### src/rtl/y86_memstore.sv
// rtl/y86_memstore.sv - 32-bit little-endian store into a 256 x 64-bit big-endian-byte RAM
// Optional macro Y86_MEMSTORE_ERR_EN rejects stores with addr[31:11] != 0.
module y86_memstore (
  input  logic        clk,
  input  logic        reset,
  input  logic        req,
  input  logic [31:0] addr,
  input  logic [31:0] wdata,
  output logic        busy,
  output logic        done,
  output logic        err,
  output logic [7:0]  ram_addr,
  input  logic [63:0] ram_rdata,
  output logic [63:0] ram_wdata,
  output logic        ram_we
);

  typedef enum logic [2:0] {IDLE, RD0, WR0, RD1, WR1, DONE} state_t;

  state_t      state, state_d;
  logic [10:0] addr_q;
  logic [31:0] wdata_q;
  logic [7:0]  w0, w1;
  logic [2:0]  off;
  logic        accept;
  logic        addr_bad;

  assign w0     = addr_q[10:3];
  assign w1     = w0 + 8'd1;
  assign off    = addr_q[2:0];
  assign accept = (state == IDLE) && req;
  assign busy   = (state != IDLE);
  assign done   = (state == DONE);

`ifdef Y86_MEMSTORE_ERR_EN
  logic err_q;

  assign addr_bad = |addr[31:11];
  assign err      = done && err_q;

  always_ff @(posedge clk) begin
    if (reset) begin
      err_q <= 1'b0;
    end else if (accept) begin
      err_q <= addr_bad;
    end
  end
`else
  logic unused_hi;

  assign unused_hi = ^addr[31:11];
  assign addr_bad  = 1'b0;
  assign err       = 1'b0;
`endif

  // Byte k of a RAM word sits at [63-8k -: 8]; wdata byte i goes to memory byte addr+i.
  // The second pass places the tail bytes (8-off)..3 at bytes 0.. of the next word.
  function automatic logic [63:0] merge_word(input logic [63:0] old_word,
                                             input logic [31:0] data,
                                             input logic [2:0]  o,
                                             input logic        second);
    logic [63:0] w;
    int          src;
    w = old_word;
    for (int k = 0; k < 8; k++) begin
      src = second ? (k + 8 - int'(o)) : (k - int'(o));
      if (src >= 0 && src < 4) begin
        w[63-8*k -: 8] = data[8*src +: 8];
      end
    end
    return w;
  endfunction

  always_ff @(posedge clk) begin
    if (reset) begin
      state   <= IDLE;
      addr_q  <= '0;
      wdata_q <= '0;
    end else begin
      state <= state_d;
      if (accept) begin
        addr_q  <= addr[10:0];
        wdata_q <= wdata;
      end
    end
  end

  always_comb begin
    state_d   = state;
    ram_addr  = 8'd0;
    ram_we    = 1'b0;
    ram_wdata = 64'd0;
    case (state)
      IDLE: if (req) state_d = addr_bad ? DONE : RD0;
      RD0: begin
        ram_addr = w0;
        state_d  = WR0;
      end
      WR0: begin
        ram_addr  = w0;
        ram_we    = 1'b1;
        ram_wdata = merge_word(ram_rdata, wdata_q, off, 1'b0);
        state_d   = (off > 3'd4) ? RD1 : DONE;
      end
      RD1: begin
        ram_addr = w1;
        state_d  = WR1;
      end
      WR1: begin
        ram_addr  = w1;
        ram_we    = 1'b1;
        ram_wdata = merge_word(ram_rdata, wdata_q, off, 1'b1);
        state_d   = DONE;
      end
      DONE:    state_d = IDLE;
      default: state_d = IDLE;
    endcase
  end

endmodule

### config.mk
export PLATFORM = ihp-sg13g2
export DESIGN_NAME = y86_memstore
export DESIGN_NICKNAME = d
export VERILOG_FILES = /design/src/rtl/y86_memstore.sv
export SDC_FILE = /design/constraint.sdc
export NUM_CORES = 1
export LEC_CHECK = 0
export ABC_CLOCK_PERIOD_IN_PS = 1510
export BUFFER_PORTS_ARGS = -buffer_cell sg13g2_buf_4
export CAP_MARGIN = 20
export CORE_MARGIN = 24
export CORE_UTILIZATION = 58
export CTS_CLUSTER_SIZE = 4
export DETAILED_ROUTE_END_ITERATION = 10
export PLACE_DENSITY = 0.89
export SLEW_MARGIN = 10
export SYNTH_ARGS = -nofsm -noshare
export SYNTH_HDL_FRONTEND = slang
export SYNTH_SLANG_ARGS = --single-unit
### constraint.sdc
create_clock -name clk -period 1.51 [get_ports clk]
set_input_delay 0.0755 -clock clk [delete_from_list [all_inputs] [get_ports clk]]
set_output_delay 0.0755 -clock clk [all_outputs]
set_load 0.005 [all_outputs]
=== Yosys cells after proc, flatten, opt, wreduce, memory -nomap -nowiden ===
Index checks and enable logic that the tools add are counted.

* Bitwise operators: 0
* Muxes and demuxes: 22
* Equal/unequal tests: 6
* $lt $le $gt $ge: 33
* Multiply operators: 0
* Div/mod/pow operators: 0
* Shift-type cells: 16
* Add/sub/neg operators: 17
* Reductions and logical operators: 22

{| class="wikitable"
|+ Operator list
! cell !! count
|-
| 32-bit by 1-bit >= comparator with 1-bit output, second input constant || 8
|-
| 32-bit by 4-bit < comparator with 1-bit output, second input constant || 8
|-
| 32-bit by 32-bit variable part select with 8-bit output || 8
|-
| 32-bit by 8-bit variable part select with 8-bit output || 8
|-
| 8-bit 2-to-1 mux || 16
|-
| 64-bit one-hot mux with 2 select lines || 1
|-
| 5-bit by 1-bit >= comparator with 1-bit output, second input constant || 8
|-
| 5-bit by 4-bit < comparator with 1-bit output, second input constant || 8
|-
| 4-bit by 3-bit subtractor with 5-bit output, first input constant || 8
|-
| 1-bit logical AND || 17
|-
| 8-bit one-hot mux with 2 select lines || 1
|-
| 3-bit by 3-bit subtractor with 4-bit output, first input constant || 4
|-
| 3-bit one-hot mux with 5 select lines || 1
|-
| 8-bit by 1-bit adder with 8-bit output, second input constant || 1
|-
| 1-bit by 3-bit subtractor with 4-bit output, first input constant || 2
|-
| 2-bit by 3-bit subtractor with 4-bit output, first input constant || 2
|-
| 3-bit by 2-bit == test with 1-bit output, second input constant || 2
|-
| 3-bit == test, second input constant || 2
|-
| 3-bit 2-to-1 mux || 2
|-
| 2-bit OR reduction || 3
|-
| 3-bit by 1-bit == test with 1-bit output, second input constant || 1
|-
| 3-bit > comparator, second input constant || 1
|-
| 3-bit logical NOT || 1
|-
| 3-bit nonzero test || 1
|-
| other kinds (2) || 2
|}

* Flip-flop bits (word level): 46
* RAM bits: 0
* Memory bits (read-only): 0
* Memories kept: 0
* Word-level logic and storage cells: 119
* Bits in latches: 0

=== Depth between registers and ports, before layout ===
Gate-level depths: netlist of the first run.

* Word-level depth: 5
* Gate-level depth with buffers: 7
* Gate-level depth less buffers: 4

=== Worst setup path after synthesis of the first run ===
No wires, ideal clock.

* Path kind: register to output
* Start: register addr_q[1]
* End: output port ram_wdata[52]
* Required time: 1.434 ns
* Arrival time: 0.870 ns
* Buffers on the path: 3
* Stages on the path, launching flop included: 8
* Setup slack: 0.564 ns
* Cell sequence: dfrbpq_1 buf_16 buf_16 nor2_1 buf_4 mux2_1 a22oi_1 inv_1

* Cells in the longest elaborated chain, start to end: 5
* Elaborated cells on any way between the ends: 13
* Classes of those cells: 2 x add/sub; 4 x order compare; 2 x shift; 3 x mux; 2 x reduce/logical

{| class="wikitable"
|+ Ends and longest elaborated chain
! what !! RTL line !! source
|-
| start, declared || 21 || <nowiki>logic [10:0] addr_q;</nowiki>
|-
| start signal, assigned || 82 || <nowiki>addr_q <= addr[10:0];</nowiki>
|-
| 1-bit by 3-bit subtractor with 4-bit output or 4-bit by 3-bit subtractor with 5-bit output (tied branches) || -- ||
|-
| 32-bit by 1-bit >= comparator with 1-bit output, or another cell as far along || 67 || <nowiki>if (src >= 0 && src < 4) begin</nowiki>
|-
| 1-bit logical AND || 67 ||
|-
| 8-bit 2-to-1 mux || 67 ||
|-
| 64-bit one-hot mux with 2 select lines * || 93 || <nowiki>case (state)</nowiki>
|-
| end, declared || 14 || <nowiki>output logic [63:0] ram_wdata,</nowiki>
|}

Mark *: on every way between the ends. The rest lies on a longest branch, timed or not.

=== Worst setup path after layout of the first run ===
* Start: register addr_q[2]
* End: output port ram_wdata[45]

* Cells in the longest elaborated chain, start to end: 5
* Elaborated cells on any way between the ends: 13
* Classes of those cells: 2 x add/sub; 4 x order compare; 2 x shift; 3 x mux; 2 x reduce/logical

{| class="wikitable"
|+ Ends and longest elaborated chain
! what !! RTL line
|-
| 2-bit by 3-bit subtractor with 4-bit output or 4-bit by 3-bit subtractor with 5-bit output (tied branches) || --
|-
| 32-bit by 1-bit >= comparator with 1-bit output, or another cell as far along || 67
|-
| 1-bit logical AND || 67
|-
| 8-bit 2-to-1 mux || 67
|-
| 64-bit one-hot mux with 2 select lines * || 93
|}

Marks and branches as above.

==> implementation parameters, run 1 <==
Parameter                              Value

Worst setup path
  Type of the worst setup path    register to output pin
  CP max FO    7
  Startpoint of the worst setup timing path    addr_q[2]
  RR Startpoint    state[2]
  Cell with the largest stage delay on the worst path    dfrbpq_2
  Family with the most delay on the worst path    buffers and inverters
  Delay contributed by the slowest stage of the critical path    approximately 0.21 ns
  Signal arrival time at the worst endpoint    1.40 ns
  Data required time of the critical path    1.43 ns
  Kind of start point of the critical path    register
  List of cells traversed by the critical path    buf_2, buf_1, buf_1, nor3_1, o21ai_1, nand4_1, o21ai_1, buf_4
  Sort of element at the end of the critical path    output pin
  Buf/Inv on CP    4

Global routing
  Global-route Metal4 utilization    0.007753
  Vias in the first global route    roughly 6200
  Routing usage on Metal2    0.3150
  Wire length of the first global-routing pass    between 40000 and 50000 µm
  GRT Residual Overflow    0
  Maximum number of pins on one net before global-route repair    9
  GR Util All Layers    0.1232
  Layer with the highest usage after global routing    Metal2
  Initial antenna violation count    0
  Global routing usage on Metal3    0.1853

Routing
  Initial DRC count    between 600 and 700
  Average routed wire per standard cell    30.32 µm
  Number of nets still failing antenna checks after routing    0
  Detailed-route vias per instance    around 6.5
  Aggregate routed wire length    ~32000 µm
  DRC violations left    0
  Detailed-router iteration count before antenna repair    6
  Via count    roughly 6900

Run status
  Result of the run    finished, final reports clean

Floorplan
  Die extent in x    between 150 and 200 µm
  Floorplan die area    31610 µm²
  Tap cells    0
  Number of core rows    33
  Number of top-level design ports    207
  Starting density of the core    0.6044
  Floorplan die height    177.8 µm
  Area of the core region    16170 µm²

STA
  Slew at the pin closest to its max-slew limit    roughly 0.32 ns
  Fin crit period    1.474 ns
  Number of max-fanout violations in the final report    0
  Max-slew violation count    0
  Upper clock frequency limit    between 0.6 and 0.7 GHz
  Hold slack    around 0.015 ns
  Worst clock skew    approximately 0.0063 ns
  Headroom to the max-slew limit    0.8714
  Final Setup Violations    0
  Final hold violation count    0
  Ratio of final minimum period to clock period    0.9759

Synth
  Top cell type by total area after synthesis    dfrbpq_1
  Synth cell count leaders    nand2_1 (139), mux2_1 (67), o21ai_1 (56), a21oi_1 (52), dfrbpq_1 (46)
  Post-synthesis cell area    9771 µm²
  Primary flip-flop cell chosen by synthesis mapping    dfrbpq_1
  Post-Synthesis Cells    between 700 and 800
  Sequential-to-total area share from yosys stat    0.2307
  Top post-synthesis cells by area    dfrbpq_1 (23%), mux2_1 (12%), nand2_1 (10%)
  Mean post-synth cell area    12.87 µm²
  Most frequent cell after synthesis    nand2_1
  Number of distinct library cell variants in the gate-level netlist after synthesis    38
  Number of storage elements in the synthesis netlist    46
  Yosys warns    1
  Fraction of post-synthesis cell area in the top cell type by area    0.2307

Job
  Max Cap Violations    0

Cells and area
  Proportion of layout cells with a drive suffix above 1    0.2654
  Number of non-filler instances in the completed layout    around 1100
  Number of nets in the finished design    1186
  Synth-to-layout area growth    36.47%
  Count of antenna diodes in the layout    0

Power
  Power per unit of standard cell area    268.4 nW/µm²
  Final Total Pwr    3.578 mW
  VDD IR max    about 4.7 mV
  Static power due to leakage    roughly 310 nW

CTS
  Clock Root Buffer    buf_4
  Clock tree from TritonCTS    done
  Total number of clock tree sinks    46
  Clock latency reported for the late side of the worst-skew pair    roughly 0.23 ns
  Maximum clock path buffer count    2
  Clock slew at reported path FFs    around 0.050 ns
  H-tree depth reported by CTS    3
  TritonCTS buffer count    9

Placed design
  Post-detail-place hpwl    between 20000 and 25000 µm
  Gpl congestion    around 0.62
  Number of cells in the design after placement    approximately 1000
  Number of I/O port buffers    between 150 and 200

Hold path
  Worst hold path startpoint    wdata[30]
  Worst hold-check path type    input pin to register
-- where the power goes --
part | total, mW | internal (mW) | switching, mW
Sequential | 1.86 | 1.75 | 0.104
Clock | 0.490 | 0.223 | 0.267
Combinational | 1.23 | 0.651 | 0.580
Total | 3.58 | 2.63 | 0.951
-- per-layer routing --
layer   share of wire  wire (µm)
Metal4           0.11       3505
Metal2           0.46      14790
Metal3           0.42      13520
Metal5         0.0053        169
-- cells by family after synthesis --
group                  after synthesis  synth area share
AND/OR/NAND/NOR                    336            0.3048
AO/OA/AOI/OAI                      175            0.1800
buffers and inverters              120            0.1393
multiplexers                        67            0.1244
flip-flops                          46            0.2307
XOR/XNOR                            13           0.01932
other                                2          0.001486
-- placed cells by master (no fill, tap or decap), types with 8 or more instances in the layout --
cell           Yosys  final
nor2_1            27     25
or2_1             14     14
xnor2_1           10     10
buf_8             17     11
tiehi              1     46
a22oi_1           44     44
o21ai_1           56     56
nand4_1           36     36
buf_4             11    210
nor2b_1           23     19
inv_1             37     39
mux2_1            67     66
nand2_1          139    138
nand3_1           28     28
nor3_1             8      8
nand3b_1          14     14
buf_1             25     62
a21o_1            18     18
dfrbpq_1          46     41
dlygate4sd3_1      0     20
buf_2             26     29
nand2b_1          14     14
a21oi_1           52     52
-- sequential cells by signal, summed over array words and instances (netlist names) --
name	cells
addr_q	11
state	3
wdata_q	32
-- worst reg2reg max path, stage by stage, from the launching register on --
cell and delay [ns]:
dfrbpq_2 0.23, buf_1 0.13, nor3_2 0.16, nand2_1 0.23, buf_4 0.16, buf_2 0.12
nand2_1 0.06, a21oi_1 0.08
-- path summary, 6_finish.rpt --
check / to / slack (ns) / depth (start not counted)
max: ram_wdata[45] / 0.04 / 8
min: wdata_q[30] / 0.02 / 3
max reg2reg: wdata_q[31] / 0.22 / 7
min reg2reg: state[1] / 0.32 / 1
-- cell type report --
class,instances,area (µm²)
Inverter,37,201.4
Timing Repair Buffer,323,4217
Fill cell,583,2832
Clock inverter,2,10.89
Multi-Input combinational cell,591,6171
Tie cell,47,341.1
Clock buffer,9,130.6
Sequential cell,46,2263
-- metrics by stage --
stage | setup WS, ns | util | TNS, ns | area, µm²
after floorplan | 0.5644 | - | 0 | 10100
after global placement | 0.2193 | 0.7655 | 0 | 12380
after detailed placement | 0.1558 | 0.7655 | 0 | 12380
after CTS | 0.005578 | 0.7853 | 0 | 12700
after global routing | -0.06373 | 0.8248 | -0.2773 | 13330
final | 0.03646 | 0.8248 | 0 | 13330
-- repair_timing --
action,CTS,global route
setup endpoints to repair,51,69
hold buffers,4,16
resized for setup,10,45
pin swaps,5,14
setup buffers,6,19
hold endpoints to repair,4,16
Power figures use the tool's default switching activity.
==> inputs of run 2 (changes only) <==
--- a/config.mk
+++ b/config.mk
@@ -6,13 +6,13 @@
 export NUM_CORES = 1
 export LEC_CHECK = 0
 export ABC_CLOCK_PERIOD_IN_PS = 1510
-export BUFFER_PORTS_ARGS = -buffer_cell sg13g2_buf_4
 export CAP_MARGIN = 20
 export CORE_MARGIN = 24
-export CORE_UTILIZATION = 58
+export CORE_UTILIZATION = 60
 export CTS_CLUSTER_SIZE = 4
 export DETAILED_ROUTE_END_ITERATION = 10
-export PLACE_DENSITY = 0.89
+export DONT_BUFFER_PORTS = 1
+export PLACE_DENSITY = 0.76
 export SLEW_MARGIN = 10
 export SYNTH_ARGS = -nofsm -noshare
 export SYNTH_HDL_FRONTEND = slang
==> implementation parameters, run 2 (synthesis gave the netlist of run 1 again) <==
Parameter                              Value

Floorplan
  Number of core rows    33 (unchanged)
  Number of top-level design ports    207 (unchanged)
  Starting density of the core    0.6158 (+0.01140)
  Floorplan die area    30840 µm² (-2.4%)
  Die extent in x    175.6 µm (-1.2%)
  Floorplan die height    175.6 µm (-1.2%)
  Tap cells    0 (unchanged)
  Area of the core region    15870 µm² (-1.9%)

CTS
  Clock tree from TritonCTS    done
  Clock Root Buffer    buf_4
  H-tree depth reported by CTS    3 (unchanged)
  Clock latency reported for the late side of the worst-skew pair    0.23 ns (about the same)
  Clock slew at reported path FFs    0.05 ns (about the same)
  TritonCTS buffer count    9 (unchanged)
  Total number of clock tree sinks    46 (unchanged)
  Maximum clock path buffer count    2 (unchanged)

Routing
  Uppermost routed layer    Metal5
  Metal4 WL    1993 µm (-43%)
  Average routed wire per standard cell    31.39 µm (+3.5%)
  Detailed-route vias per instance    6.603 (+0.89%)
  DRC violations left    0 (unchanged)
  Total routed wire length on the Metal2 layer    13030 µm (-12%)
  Via count    5943 (-14%)
  Number of nets still failing antenna checks after routing    0 (unchanged)
  Aggregate routed wire length    28250 µm (-12%)
  Metal3 wirelength from detailed routing    13140 µm (-2.8%)
  Initial DRC count    404 (-37%)
  Detailed-router iteration count before antenna repair    4 (-2)

Run status
  Result of the run    finished, final reports clean

Power
  Sw Share    0.2663 (+0.0004306)
  Power per unit of standard cell area    301.2 nW/µm² (+12%)
  Combinational share of power    0.291 (-0.053)
  Static power due to leakage    364.1 nW (+18%)
  VDD IR max    5.374 mV (+14%)
  Sequential fraction of design power    0.559 (+0.040)
  Share of power burned in the clock network    0.150 (+0.013)
  Final Total Pwr    3.299 mW (-7.8%)
  Net switching power    878.5 µW (-7.7%)
  Cell internal power dissipation    2.420 mW (-7.9%)

Global routing
  GRT Residual Overflow    0 (unchanged)
  GR Util All Layers    0.1174 (-0.005752)
  Maximum number of pins on one net before global-route repair    47 (+38)
  Wire length of the first global-routing pass    41000 µm (-6.8%)
  Initial antenna violation count    0 (unchanged)
  Vias in the first global route    5584 (-11%)

Cells and area
  Synth-to-layout area growth    12.11%
  Max reg flops    32 (unchanged)
  Largest registers in the final layout    wdata_q: 32 flops, addr_q: 11 flops, state: 3 flops
  Final design instance area without fill    10950 µm² (-18%)
  Flip-flop and latch area    2257 µm² (-0.24%)
  Number of nets in the finished design    1031 (-13%)
  Count of antenna diodes in the layout    0 (unchanged)
  Fillers    824 (+41%)
  Multi-input gate area    6156 µm² (-0.24%)
  Number of non-filler instances in the completed layout    900 (-15%)
  Largest reg by FF count    wdata_q
  Commonest cells after routing, fill and taps aside    nand2_1 (138), buf_1 (76), mux2_1 (67), o21ai_1 (56), a21oi_1 (52)
  Most common cell after layout, fill and taps aside    nand2_1
  Proportion of layout cells with a drive suffix above 1    0.08889 (-0.1765)
  Core utilization of the finished layout    0.6903 (-0.1345)

STA
  Sum Neg Setup Slack    0 ns (unchanged)
  Headroom to the max-slew limit    0.8874 (+0.01602)
  Final hold violation count    0 (unchanged)
  Ratio of final minimum period to clock period    0.9603 (-0.01557)
  Worst clock skew    0.003901 ns (-0.002431 ns)
  Worst Setup Slack, final    0.05997 ns (+0.02351 ns)
  Final Setup Violations    0 (unchanged)
  Hold slack    0.05278 ns (+0.03764 ns)
  Fin crit period    1.450 ns (-0.02351 ns)
  Max-slew violation count    0 (unchanged)
  Number of max-fanout violations in the final report    0 (unchanged)
  Slew at the pin closest to its max-slew limit    0.2822 ns (-0.04017 ns)
  Upper clock frequency limit    0.6896 GHz (+1.6%)

Placed design
  Post-placement cell area    9774 µm² (-21%)
  Number of cells in the design after placement    820 (-18%)
  Gpl congestion    0.6005 (-3.8%)
  Number of I/O port buffers    0 (-100%)
  Post-detail-place hpwl    23070 µm (-7.7%)
  Dpl ws    0.1918 ns (+0.03606 ns)

Worst setup path
  Cell with the largest stage delay on the worst path    dfrbpq_2
  Sort of element at the end of the critical path    output pin
  Startpoint of the worst setup timing path    addr_q[2]
  Register-to-register setup slack    0.21 ns (about the same)
  List of cells traversed by the critical path    buf_4, buf_2, nand3b_1, buf_4, nor2_1, o21ai_1, nand4_1, buf_2
  Data required time of the critical path    1.43 ns (about the same)
  Type of the worst setup path    register to output pin
  CP max FO    8 (+1)
  Signal arrival time at the worst endpoint    1.37 ns (-0.03 ns)
  Delay contributed by the slowest stage of the critical path    0.24 ns (+0.03 ns)
  Kind of start point of the critical path    register
  RR Startpoint    state[1]

Job
  Max Cap Violations    0 (unchanged)

Hold path
  Worst hold-check path type    input pin to register
  Worst hold path startpoint    req
run 2: final timing paths:
| path | end | cells after the start |
|---|---|---|
| max | ram_wdata[24] | 8 |
| min | state[0] | 2 |
| max reg2reg | wdata_q[5] | 7 |
| min reg2reg | state[0] | 1 |
run 2: power by group through the flow:
stage                     clock network, mW  logic (mW)  registers, mW
after floorplan                           0       0.731           1.81
after global placement                    0       0.786           1.85
after detailed placement                  0       0.816           1.86
after CTS                             0.506       0.907           1.84
after global routing                  0.542        1.04           1.85
final                                 0.494       0.960           1.84
run 2: layout make-up:
cell class / count / area share
multi-input cells: 591 / 0.5620
repair buffers: 168 / 0.1693
tie cells: 47 / 0.03114
flip-flops and latches: 46 / 0.2061
inverters: 37 / 0.01855
clock inverters: 2 / 0.0009939
clock buffers: 9 / 0.01193
run 2: worst max-delay path, delay by kind of cell (launching register included):
family          cells  cell delay (ns)
simple gates        3             0.31
buf+inv             4             0.48
flops               1             0.24
compound gates      1             0.12
run 2: layer usage:
layer	vias up	GRT usage
Metal1	2893	-
Metal3	336	0.1916
Metal5	-	0
Metal2	2699	0.2845
Metal4	15	0.004088
run 2: timing repair:
action	4_1_cts	5_1_grt
setup buffers	3	15
endpoints found under the setup margin	30	54
pin swaps	1	11
gates resized for setup	5	18
hold buffers	44	0
endpoints found under the hold margin	46	0
==> inputs of run 3 (changes only) <==
--- a/config.mk
+++ b/config.mk
@@ -7,12 +7,13 @@
 export LEC_CHECK = 0
 export ABC_CLOCK_PERIOD_IN_PS = 1510
 export CAP_MARGIN = 20
-export CORE_MARGIN = 24
+export CORE_MARGIN = 20
 export CORE_UTILIZATION = 60
 export CTS_CLUSTER_SIZE = 4
 export DETAILED_ROUTE_END_ITERATION = 10
 export DONT_BUFFER_PORTS = 1
 export PLACE_DENSITY = 0.76
+export SETUP_SLACK_MARGIN = 0.3
 export SLEW_MARGIN = 10
 export SYNTH_ARGS = -nofsm -noshare
 export SYNTH_HDL_FRONTEND = slang
==> implementation parameters, run 3 (synthesis gave the netlist of run 1 again) <==
Parameter                              Value

Run status
  Result of the run    finished, final reports clean

Floorplan
  Floorplan die height    167.6 µm (-4.6%)
  Floorplan die area    28090 µm² (-8.9%)
  Tap cells    0 (unchanged)
  Die extent in x    167.6 µm (-4.6%)
  Starting density of the core    0.6158 (unchanged)
  Number of top-level design ports    207 (unchanged)
  Area of the core region    15870 µm² (unchanged)
  Number of core rows    33 (unchanged)

Worst setup path
  List of cells traversed by the critical path    nand2b_2, buf_8, nor4_2, buf_2, nand2_1, nand4_1, buf_2
  Cell with the largest stage delay on the worst path    dfrbpq_2
  Type of the worst setup path    register to output pin
  Delay contributed by the slowest stage of the critical path    0.22 ns (-0.02 ns)
  Signal arrival time at the worst endpoint    1.33 ns (-0.04 ns)
  Kind of start point of the critical path    register
  Cell seen most often among critical-path stages    buf_2
  CP max FO    7 (-1)
  Data required time of the critical path    1.43 ns (about the same)
  Sort of element at the end of the critical path    output pin

Power
  Static power due to leakage    319.3 nW (-12%)
  Cell internal power dissipation    2.611 mW (+7.9%)
  Sw Share    0.2816 (+0.01531)
  Net switching power    1.024 mW (+17%)
  Share of power burned in the clock network    0.145 (-0.005)
  Final Total Pwr    3.635 mW (+10%)
  VDD IR max    6.897 mV (+28%)
  Combinational share of power    0.345 (+0.054)
  Power per unit of standard cell area    287.8 nW/µm² (-4.4%)
  Sequential fraction of design power    0.511 (-0.048)

CTS
  Clock latency reported for the late side of the worst-skew pair    0.25 ns (+0.02 ns)
  Total number of clock tree sinks    46 (unchanged)
  Maximum clock path buffer count    2 (unchanged)
  Clock tree from TritonCTS    done
  H-tree depth reported by CTS    3 (unchanged)
  TritonCTS buffer count    9 (unchanged)
  Clock Root Buffer    buf_4
  Clock slew at reported path FFs    0.07 ns (+0.02 ns)

STA
  Sum Neg Setup Slack    0 ns (unchanged)
  Final Setup Violations    0 (unchanged)
  Final hold violation count    0 (unchanged)
  Upper clock frequency limit    0.7127 GHz (+3.3%)
  Unrepaired setup endpoints after global routing    yes
  Headroom to the max-slew limit    0.9139 (+0.02647)
  Max-slew violation count    0 (unchanged)
  Number of max-fanout violations in the final report    0 (unchanged)
  Worst clock skew    0.02015 ns (+0.01625 ns)
  Slew at the pin closest to its max-slew limit    0.2159 ns (-0.06636 ns)
  Fin crit period    1.403 ns (-0.04695 ns)
  Ratio of final minimum period to clock period    0.9292 (-0.03109)
  Hold slack    0.1572 ns (+0.1044 ns)

Cells and area
  Proportion of layout cells with a drive suffix above 1    0.1984 (+0.1095)
  Number of nets in the finished design    1104 (+7.1%)
  Core utilization of the finished layout    0.7961 (+0.1058)
  Largest registers in the final layout    wdata_q: 32 flops, addr_q: 11 flops, state: 3 flops
  Largest reg by FF count    wdata_q
  Fillers    627 (-24%)
  Commonest cells after routing, fill and taps aside    nand2_1 (124), buf_1 (83), mux2_1 (58), o21ai_1 (56), a21oi_1 (51)
  Count of antenna diodes in the layout    0 (unchanged)
  Most common cell after layout, fill and taps aside    nand2_1
  Synth-to-layout area growth    29.29%
  Max reg flops    32 (unchanged)
  Number of non-filler instances in the completed layout    973 (+8.1%)

Global routing
  GR Util All Layers    0.1343 (+0.01680)
  Vias in the first global route    5980 (+7.1%)
  Wire length of the first global-routing pass    42960 µm (+4.8%)
  Initial antenna violation count    0 (unchanged)
  GRT Residual Overflow    0 (unchanged)
  Maximum number of pins on one net before global-route repair    47 (unchanged)

Job
  Max Cap Violations    0 (unchanged)

Routing
  Detailed-router iteration count before antenna repair    5 (+1)
  Metal4 WL    4739 µm (+140%)
  Metal3 wirelength from detailed routing    14310 µm (+8.9%)
  Uppermost routed layer    Metal5
  Aggregate routed wire length    33710 µm (+19%)
  Initial DRC count    734 (+82%)
  Detailed-route vias per instance    7.132 (+8.0%)
  DRC violations left    0 (unchanged)
  Average routed wire per standard cell    34.64 µm (+10%)
  Total routed wire length on the Metal2 layer    14480 µm (+11%)
  Number of nets still failing antenna checks after routing    0 (unchanged)
  Via count    6939 (+17%)

Placed design
  Gpl congestion    0.5762 (-4.0%)
  Number of cells in the design after placement    820 (unchanged)
  Post-detail-place hpwl    21960 µm (-4.8%)
  Number of I/O port buffers    0 (unchanged)

Hold path
  Worst hold-check path type    input pin to register
run 3: cell types whose count changed in the layout (fill, tap and decap cells not counted), moves of 9 or more:
cell     delta
buf_8      +32
nand2_1    -14
nand2_2    +14
buf_2      +13
buf_4      +11
buf_16      +9
mux2_1      -9
mux2_2      +9
run 3: metal layers:
metal / track usage / vias to the layer above
Metal1: - / 3033
Metal5: 0.0007512 / -
Metal3: 0.2079 / 664
Metal2: 0.3383 / 3218
Metal4: 0.006327 / 24
run 3: worst max-delay path: cells and delay by family, from the launching register on:
kind	cells	cell delay [ns]
buf+inv	3	0.37
flops	1	0.22
simple gates	4	0.49
run 3: layout make-up:
cell class | instances | area (µm²) | area share
tie | 47 | 341.1 | 0.02700
sequential | 46 | 2270 | 0.1797
timing repair buffer | 241 | 3362 | 0.2662
multi-input combinational | 591 | 6309 | 0.4994
clock inverter | 2 | 10.89 | 0.0008618
clock buffer | 9 | 130.6 | 0.01034
inverter | 37 | 208.7 | 0.01652
run 3: timing repair:
item,4_1_cts,5_1_grt
hold buffers,45,0
hold endpoints to repair,46,0
endpoints found under the setup margin,111,105
pin swaps,65,63
resized for setup,122,82
setup buffers,55,35
run 3: per-stage QoR:
| step | worst slack (ns) | instance area, µm² |
|---|---|---|
| after floorplan | 0.5644 | 10100 |
| after global placement | 0.2050 | 9756 |
| after detailed placement | 0.1215 | 9763 |
| after CTS | 0.1790 | 11730 |
| after global routing | 0.04157 | 12630 |
| final | 0.1069 | 12630 |
run 3: final timing paths:
kind	startpoint	to	slack, ns	cells after the start
max	state[2]	ram_wdata[30]	0.11	7
min	req	wdata_q[30]	0.16	4
min reg2reg	addr_q[5]	addr_q[5]	0.35	2
max reg2reg	state[2]	wdata_q[28]	0.28	8
run 3: power groups by stage:
stage | clock network [mW] | logic [mW] | registers (mW)
2_1_floorplan | 0 | 0.731 | 1.81
6_report | 0.525 | 1.25 | 1.86
3_5_place_dp | 0 | 0.798 | 1.87
5_1_grt | 0.577 | 1.31 | 1.86
4_1_cts | 0.516 | 1.04 | 1.84
3_3_place_gp | 0 | 0.766 | 1.86
